## src/rtl/ntt_pkg.sv

```systemverilog
`default_nettype none
// ----------------------------------------------------------------------------
// ntt_pkg -- shared NTT sizes, FSM state encoding and lane-slice helpers.
// Rev 1.0
// ----------------------------------------------------------------------------
package ntt_pkg;

  localparam int N     = 8;
  localparam int W     = 8;
  localparam int LOG2N = $clog2(N);

  typedef enum logic [1:0] {
    S_IDLE  = 2'd0,
    S_ACC   = 2'd1,
    S_SCALE = 2'd2,
    S_DONE  = 2'd3
  } state_e;

  // Bit offset of lane k in a packed vector of w-bit lanes.
  function automatic int lane_lsb(input int k, input int w);
    return k * w;
  endfunction

endpackage
`default_nettype wire

```

## src/rtl/mod_mul.sv

```systemverilog
`default_nettype none
// ----------------------------------------------------------------------------
// mod_mul -- combinational (a * b) mod m with a full 2W-bit product.
// Rev 1.0
// ----------------------------------------------------------------------------
module mod_mul #(
  parameter int W = 8
) (
  input  logic [W-1:0] a_i,
  input  logic [W-1:0] b_i,
  input  logic [W-1:0] m_i,
  output logic [W-1:0] p_o
);

  logic [2*W-1:0] prod;

  assign prod = {{W{1'b0}}, a_i} * {{W{1'b0}}, b_i};
  // A zero modulus only occurs while reset has cleared the captured constants.
  assign p_o  = (m_i == '0) ? '0 : W'(prod % {{W{1'b0}}, m_i});

endmodule
`default_nettype wire

```

## src/rtl/seq_intt.sv

```systemverilog
`default_nettype none
// ----------------------------------------------------------------------------
// seq_intt -- sequential direct-sum inverse NTT, one modular MAC per cycle.
// SEQ_INTT_SCALE_EN adds the per-output inv_n scaling state.  Rev 1.0
// ----------------------------------------------------------------------------
module seq_intt #(
  parameter int N = ntt_pkg::N,
  parameter int W = ntt_pkg::W
) (
  input  logic           clk,
  input  logic           rst,
  input  logic           in_valid,
  output logic           in_ready,
  input  logic [N*W-1:0] data_in,
  input  logic [W-1:0]   inv_omega,
  input  logic [W-1:0]   inv_n,
  input  logic [W-1:0]   mod,
  output logic           out_valid,
  input  logic           out_ready,
  output logic [N*W-1:0] data_out,
  output logic           busy
);

  import ntt_pkg::*;

  localparam int            LG   = $clog2(N);
  localparam logic [LG-1:0] LAST = LG'(N - 1);
  localparam logic [W-1:0]  ONE  = W'(1);

  state_e         state_q, state_d;
  logic [LG-1:0]  j_q, j_d, k_q, k_d;
  logic [W-1:0]   acc_q, acc_d, w_q, w_d, step_q, step_d;
  logic [W-1:0]   omega_q, omega_d, mod_q, mod_d;
  logic [N*W-1:0] x_q, x_d, out_q, out_d;

  logic [W-1:0]   x_k, prod_mac, w_next, step_next, acc_sum;
  logic [W:0]     sum_wide;

  assign x_k = x_q[lane_lsb(int'(k_q), W) +: W];

  mod_mul #(.W(W)) u_mac  (.a_i(x_k),    .b_i(w_q),     .m_i(mod_q), .p_o(prod_mac));
  mod_mul #(.W(W)) u_tw   (.a_i(w_q),    .b_i(step_q),  .m_i(mod_q), .p_o(w_next));
  mod_mul #(.W(W)) u_step (.a_i(step_q), .b_i(omega_q), .m_i(mod_q), .p_o(step_next));

  // Both addends are already < mod, so one conditional subtract reduces the sum.
  assign sum_wide = {1'b0, acc_q} + {1'b0, prod_mac};
  assign acc_sum  = (sum_wide >= {1'b0, mod_q}) ? W'(sum_wide - {1'b0, mod_q})
                                                : sum_wide[W-1:0];

`ifdef SEQ_INTT_SCALE_EN
  logic [W-1:0] invn_q, invn_d, scaled;
  mod_mul #(.W(W)) u_scale (.a_i(acc_q), .b_i(invn_q), .m_i(mod_q), .p_o(scaled));
`else
  logic unused_inv_n;
  assign unused_inv_n = ^inv_n;
`endif

  always_comb begin
    state_d = state_q;
    j_d     = j_q;
    k_d     = k_q;
    acc_d   = acc_q;
    w_d     = w_q;
    step_d  = step_q;
    omega_d = omega_q;
    mod_d   = mod_q;
    x_d     = x_q;
    out_d   = out_q;
`ifdef SEQ_INTT_SCALE_EN
    invn_d  = invn_q;
`endif
    case (state_q)
      S_IDLE: begin
        if (in_valid) begin
          x_d     = data_in;
          omega_d = inv_omega;
          mod_d   = mod;
`ifdef SEQ_INTT_SCALE_EN
          invn_d  = inv_n;
`endif
          j_d     = '0;
          k_d     = '0;
          acc_d   = '0;
          w_d     = ONE;
          step_d  = ONE;
          state_d = S_ACC;
        end
      end
      S_ACC: begin
        acc_d = acc_sum;
        w_d   = w_next;
        k_d   = k_q + LG'(1);
        if (k_q == LAST) begin
`ifdef SEQ_INTT_SCALE_EN
          state_d = S_SCALE;
`else
          out_d[lane_lsb(int'(j_q), W) +: W] = acc_sum;
          acc_d   = '0;
          w_d     = ONE;
          step_d  = step_next;
          j_d     = j_q + LG'(1);
          state_d = (j_q == LAST) ? S_DONE : S_ACC;
`endif
        end
      end
`ifdef SEQ_INTT_SCALE_EN
      S_SCALE: begin
        out_d[lane_lsb(int'(j_q), W) +: W] = scaled;
        acc_d   = '0;
        w_d     = ONE;
        step_d  = step_next;
        j_d     = j_q + LG'(1);
        state_d = (j_q == LAST) ? S_DONE : S_ACC;
      end
`endif
      S_DONE: begin
        if (out_ready) state_d = S_IDLE;
      end
      default: state_d = S_IDLE;
    endcase
  end

  always_ff @(posedge clk) begin
    if (rst) begin
      state_q <= S_IDLE;
      j_q     <= '0;
      k_q     <= '0;
      acc_q   <= '0;
      w_q     <= '0;
      step_q  <= '0;
      omega_q <= '0;
      mod_q   <= '0;
      x_q     <= '0;
      out_q   <= '0;
`ifdef SEQ_INTT_SCALE_EN
      invn_q  <= '0;
`endif
    end else begin
      state_q <= state_d;
      j_q     <= j_d;
      k_q     <= k_d;
      acc_q   <= acc_d;
      w_q     <= w_d;
      step_q  <= step_d;
      omega_q <= omega_d;
      mod_q   <= mod_d;
      x_q     <= x_d;
      out_q   <= out_d;
`ifdef SEQ_INTT_SCALE_EN
      invn_q  <= invn_d;
`endif
    end
  end

  assign in_ready  = (state_q == S_IDLE);
  assign out_valid = (state_q == S_DONE);
  assign busy      = (state_q != S_IDLE);
  assign data_out  = out_q;

endmodule
`default_nettype wire

```

## config.mk

```make
export PLATFORM = asap7
export DESIGN_NAME = seq_intt
export DESIGN_NICKNAME = d
export VERILOG_FILES = /design/src/rtl/ntt_pkg.sv /design/src/rtl/mod_mul.sv /design/src/rtl/seq_intt.sv
export SDC_FILE = /design/constraint.sdc
export NUM_CORES = 2
export LEC_CHECK = 0
export BUFFER_PORTS_ARGS = -buffer_cell BUFx2_ASAP7_75t_R
export CAP_MARGIN = 20
export CORE_MARGIN = 1
export CORE_UTILIZATION = 35
export CORNER = TC
export CTS_CLUSTER_SIZE = 8
export DETAILED_ROUTE_END_ITERATION = 16
export SLEW_MARGIN = 20
export SYNTH_ARGS = -nofsm -noshare
export SYNTH_HDL_FRONTEND = slang
export SYNTH_SLANG_ARGS = --single-unit
export TNS_END_PERCENT = 20
```

## constraint.sdc

```tcl
# times in ps, capacitances in fF
create_clock -name clk -period 5500 [get_ports clk]
set_input_delay 550 -clock clk [delete_from_list [all_inputs] [get_ports clk]]
set_output_delay 550 -clock clk [all_outputs]
set_load 1 [all_outputs]
```

Word-level counts from Yosys, hierarchy flattened. Cells that the tools add are included. Widths: inputs -> output; s select.

Bits in registers: 176. Input bits: 92. Output and inout bits: 67. Logic and storage cells: 63.

Add/subtract/negate cells: 5. $mul: 3. Divide/modulo/power cells: 3. Order comparisons: 1. Equality and inequality tests: 7. Shift-type cells: 3. Muxes and demuxes: 22. Reduce and logical (&&, ||, !) cells: 9.

Operators by type and width (count): $mux 8 (9); $bwmux 64 (1); $shift 8x33->64 const A (1); $shiftx 64x7->8 (1); $shiftx 8x33->64 (1); $mod 16x8->16 (3); $mul 8x8->16 (3); $pmux 8 s2 (3); $neg 6->33 (1); $pmux 3 s2 (2); $add 8x8->9 (1); $ge 9x8->1 (1); $logic_not 8->1 (1); $mux 2 (4); $sub 8x8->8 (1); $add 3x1->3 const B (2); $eq 3x3->1 const B (2); $mux 3 (2); $pmux 2 s3 (1); $reduce_and 2->1 (3); $reduce_and 3->1 (2); $ne 2x2->1 const B (2); $reduce_bool 2->1 (2); $eq 2x1->1 const B (1); other kinds (3) (3).

Longest topological paths before layout.
Depth after elaboration: 9. Depth in mapped cells: 159. Mapped depth without buffers: 140.

Hierarchy. Synthesis repeated with hierarchy kept, for this count alone.

Cell total of the unflattened synthesis: 6151. Area total of the unflattened synthesis: 713.370 µm².

Modules (own cells, without submodules): mod_mul at u_mac ... (instances 2, cells each 1694, area each 191.873 µm², sequential area each 0.000 µm²); mod_mul at u_tw (instances 1, cells each 1679, area each 194.031 µm², sequential area each 0.000 µm²); seq_intt (instances 1, cells each 1084, area each 135.594 µm², sequential area each 51.322 µm²).

Worst setup path before layout. Ideal clock, no wire load.

Kind: register to register. From: register k_q[1]. To: register out_q[63] (netlist: data_out[63]). Library setup time: 20.4 ps. Arrival time: 4859.1 ps. Required time: 5479.6 ps. Slack: 620.5 ps. Cell stages (with the launch flop): 152. Path buffers: 18. Clock period less this slack: 4879.5 ps. Path through: DFFHQNx1 -> BUFx2 -> BUFx2 -> BUFx2 -> BUFx2 -> OA211x2 -> INVx1 -> OA211x2 -> AO21x1 -> BUFx2 -> NOR2x1 -> FAx1 -> XOR2x2 -> FAx1 -> INVx1 -> FAx1 -> FAx1 -> INVx1 -> (+116 left out) -> BUFx3 -> AND3x1 -> OA21x2 -> AND2x2 -> FAx1 -> INVx1 -> FAx1 -> FAx1 -> FAx1 -> FAx1 -> OA31x2 -> OA211x2 -> AOI211x1 -> AND4x1 -> OR3x1 -> AO21x1 -> AND4x1 -> AO22x1.

Cells in the longest elaborated chain, start to end: 9. Elaborated cells on any way between the ends: 12. Those cells by class: 2 x add/sub; 1 x mul; 1 x div; 1 x order compare; 1 x eq/ne; 2 x shift; 3 x mux; 1 x reduce/logical.

Ends and longest elaborated chain: from (decl) (line seq_intt.sv:31) `logic [LG-1:0] j_q, j_d, k_q, k_d;`; from (signal assigned) (line seq_intt.sv:141) `k_q <= k_d;`; $shiftx 64x7->8 (line seq_intt.sv:39) `assign x_k = x_q[lane_lsb(int'(k_q), W) +: W];`; $mul 8x8->16 (line mod_mul.sv:17) `assign prod = {{W{1'b0}}, a_i} * {{W{1'b0}}, b_i};`; $mod 16x8->16 (line mod_mul.sv:19) `assign p_o = (m_i == '0) ? '0 : W'(prod % {{W{1'b0}}, m_i});`; $mux 8 (line mod_mul.sv:19); $add 8x8->9 (line seq_intt.sv:46) `assign sum_wide = {1'b0, acc_q} + {1'b0, prod_mac};`; $sub 8x8->8 or $ge 9x8->1 (tied branches) (line seq_intt.sv:47) `assign acc_sum = (sum_wide >= {1'b0, mod_q}) ? W'(sum_wide - {1'b0, mod_q})`; $mux 8 (line seq_intt.sv:47); $shiftx 8x33->64 (line seq_intt.sv:97) `out_d[lane_lsb(int'(j_q), W) +: W] = acc_sum;`; $bwmux 64 (line seq_intt.sv:97); to (signal assigned) (line seq_intt.sv:148) `out_q <= out_d;`; to (decl) (line seq_intt.sv:34) `logic [N*W-1:0] x_q, x_d, out_q, out_d;`.

Several ways; a longest one is shown, not always the timed one. A chain may end at the register's enable or synchronous reset.

Worst setup path after layout.
From: register k_q[0]. To: register out_q[63] (netlist: data_out[63]).

The elaborated chain is that of the path after synthesis.

==> impl_metrics.toml <==
[die]
fp.dieW_microns = 47.0
core_sq_mm = 0.00201
start_util_pct = 35.2
fp.dieArea_sq_mm = 0.00221
rows = 166
ios = 159
die_h_microns = 47.0

[detailed_routing]
wl_mm = 18.8
wire_per_inst_microns = 2.92
via_count = 57900
vias_per_cell = 9.01
drt_first_pass_iters = 4
drtAntennaViolNets = 0
drtIter0Drc = 1391
drc = 0

[sta]
finClkSkew_ps = 19.3
slew_viol_final = 0
whs_ps = 52.6
fmax_mhz = 188
period_needed_ps = 5314
hold_viol = 0
setup_viol = 0
rsz0062_at_grt = "no"
slew_headroom_pct = 21.7
fin_crit_sh_pct = 96.6
setup-tns-final_ps = 0
worstMarginPinSlew_ps = 251

[synth]
synthAdderAreaFrac_pct = 6.57
synth_seq_area_share_pct = 7.24
syn_area_sq_um = 709
synth-async-reset-ratio_pct = 0
synth_comb_area_leader = "compound AO/OA/AOI/OAI gates"
ys_ff_latch = 176
syn-num-nets = 6420
yosysWarnings = 1
syn_area_per_cell_sq_um = 0.115
synth_compound_area_share_pct = 34.0
synth_flop_cell = "DFFHQNx1"
yosys.area_share.simple_pct = 31.9
synthCells = 6175
synth-xor-area-share_pct = 12.8
ys_types = 60

[critical_path]
path_class = "flop to flop"
critPathMostFrequentCell = "FAx1"
worstPathArrival_ps = 5368
crit_path_top_delay_cell = "OA31x2"
critPathBufInv = 18
crit_family = "compound AO/OA/AOI/OAI gates"
critical_path.max_stage_delay_ps = 67
reg2regPathDepth = 140
cp-end-kind = "flop"
crit_cells = 140
startpoint_type = "flop"
crit_fanout = 47
required_ps = 5554

[place]
place_inst = 6388
port_buffers = 150
gp_congestion = 0.606
dp_hpwl_mm = 14.2

[global_route]
grt_pass1_wl_mm = 28.1
grt_max_degree = 128
overflow = 0
grt_use_total_pct = 9.77
grt_pass1_vias = 50700

[cells_and_area]
register_area_sq_um = 51.6
num-fill-cells = 9537
area_delta_synth_final_pct = 1.67
diodes = 0
multi_input_area_sq_um = 605
finalNetCount = 6249
stdcell_count = 6433
drive_gt1_share_pct = 40.3

[clock_tree]
clockBufferDepth = 2
cts_buffers = 17
clock_latency_ps = 79
clockRootBuffer = "BUFx16f"
htreeDepth = 4
cts.sinks = 176
cts_tree = "done"
path_clk_slew_ps = 15

[status]
status = "finished, final reports clean"

[flow_run]
maxCapViolations = 0

[worst_hold_path]
hold_class = "flop to flop"
min_path_cells = 1
## flip-flops by register name, indices dropped and copies added (netlist names)
signal / cells
omega_q: 8
step_q: 8
w_q: 8
mod_q: 8
j_q: 3
state_q: 2
acc_q: 8
k_q: 3
data_out: 64
x_q: 64
## cells in the final DEF, fill, tap and decap left out, drive strengths merged, types with 153 or more instances in the layout
| cell type | count |
|---|---|
| OR2 | 214 |
| NAND2 | 426 |
| BUF | 253 |
| OA211 | 319 |
| NOR2 | 389 |
| AO21 | 415 |
| AND2 | 394 |
| INV | 466 |
| OR3 | 294 |
| XNOR2 | 465 |
| DFFHQN | 176 |
| FA | 153 |
| AND3 | 252 |
| OA21 | 244 |
## worst reg2reg max path: cells and delay by family, from the launching register on
family	cells	stage delay, ps
simple gates	29	1099
compound gates	61	2274
flops	1	50
xor+xnor	13	551
buf+inv	18	526
fa+ha+maj	19	793
## through the flow
| stage | worst slack, ps | cell area, sq um | utilization (%) |
|---|---|---|---|
| 3_5_place_dp | 155 | 707 | 35.1 |
| 3_3_place_gp | 180 | 707 | 35.1 |
| 2_1_floorplan | 620 | 709 | - |
| 5_1_grt | 15.1 | 721 | 35.8 |
| 6_report | 186 | 721 | 35.8 |
| 4_1_cts | 144 | 719 | 35.7 |
## path summary, 6_finish.rpt
check,start,to,slack [ps]
max,k_q[0],data_out[63],186
min,w_q[4],w_q[4],53
max reg2reg,k_q[0],data_out[63],186
min reg2reg,w_q[4],w_q[4],53
## cells by family (layout without fill, tap and decap cells)
family | count (synthesis) | in the layout
AOI/OAI and AO/OA | 1856 | 1856
xor gates and xnor gates | 567 | 567
adders and majority gates | 270 | 270
buffers and inverters | 887 | 729
DFF | 176 | 176
and+or+nand+nor | 2419 | 2419
## metal layers
metal  wire (microns)  part of all wire [%]  up-vias  GRT usage, %
M1                  -                     -    21600             -
M2               7470                    40    32700          24.2
M3               9120                    49     3491          19.9
M4               1910                    10      241          2.09
M5                259                   1.4        4         0.938
M6                  0                     0        0             0
M7                  0                     0        -             0
## cell usage after synthesis, types with 30 or more instances
cell type / instances / area [sq um]
OA211x2: 319 / 37.2
AO31x2: 54 / 12.6
XNOR2x2: 457 / 73.3
AO32x1: 44 / 5.13
BUFx2: 382 / 27.8
INVx1: 460 / 20.1
DFFHQNx1: 176 / 51.3
AO221x1: 89 / 13.0
OAI22x1: 31 / 4.52
OR3x1: 292 / 25.5
OA21x2: 244 / 24.9
OR2x2: 214 / 18.7
AND3x1: 251 / 22.0
OAI21x1: 120 / 14.0
AND4x1: 131 / 13.4
AOI211x1: 107 / 18.7
MAJx2: 117 / 15.4
OR5x1: 44 / 5.13
NOR2x1: 388 / 33.9
AOI21x1: 129 / 15.0
AND5x1: 38 / 4.43
AOI221x1: 30 / 6.12
AO21x1: 405 / 35.4
OA31x2: 73 / 16.0
NOR3x1: 44 / 7.06
FAx1: 153 / 31.2
AO211x2: 87 / 20.3
OR4x1: 138 / 14.1
AND2x2: 389 / 34.0
AO22x1: 33 / 4.33
XOR2x2: 101 / 16.2
NAND3x1: 50 / 8.02
NAND2x1: 420 / 36.7
## final cells by class
class | count | area share [%]
repair buffers | 235 | 2.78
clock inverters | 14 | 0.550
well taps | 416 | 1.68
flip-flops and latches | 176 | 7.15
inverters | 462 | 2.84
clock buffers | 18 | 1.08
multi-input cells | 5112 | 83.9
## what timing repair did
action	in CTS	in global routing
hold buffers	0	0
gates resized for setup	0	2
endpoints found under the setup margin	0	72
setup buffers	0	9
Power is left out: the tool's default activity adds up to more than one toggle a clock period on the data nets, which glitch-free logic cannot reach.
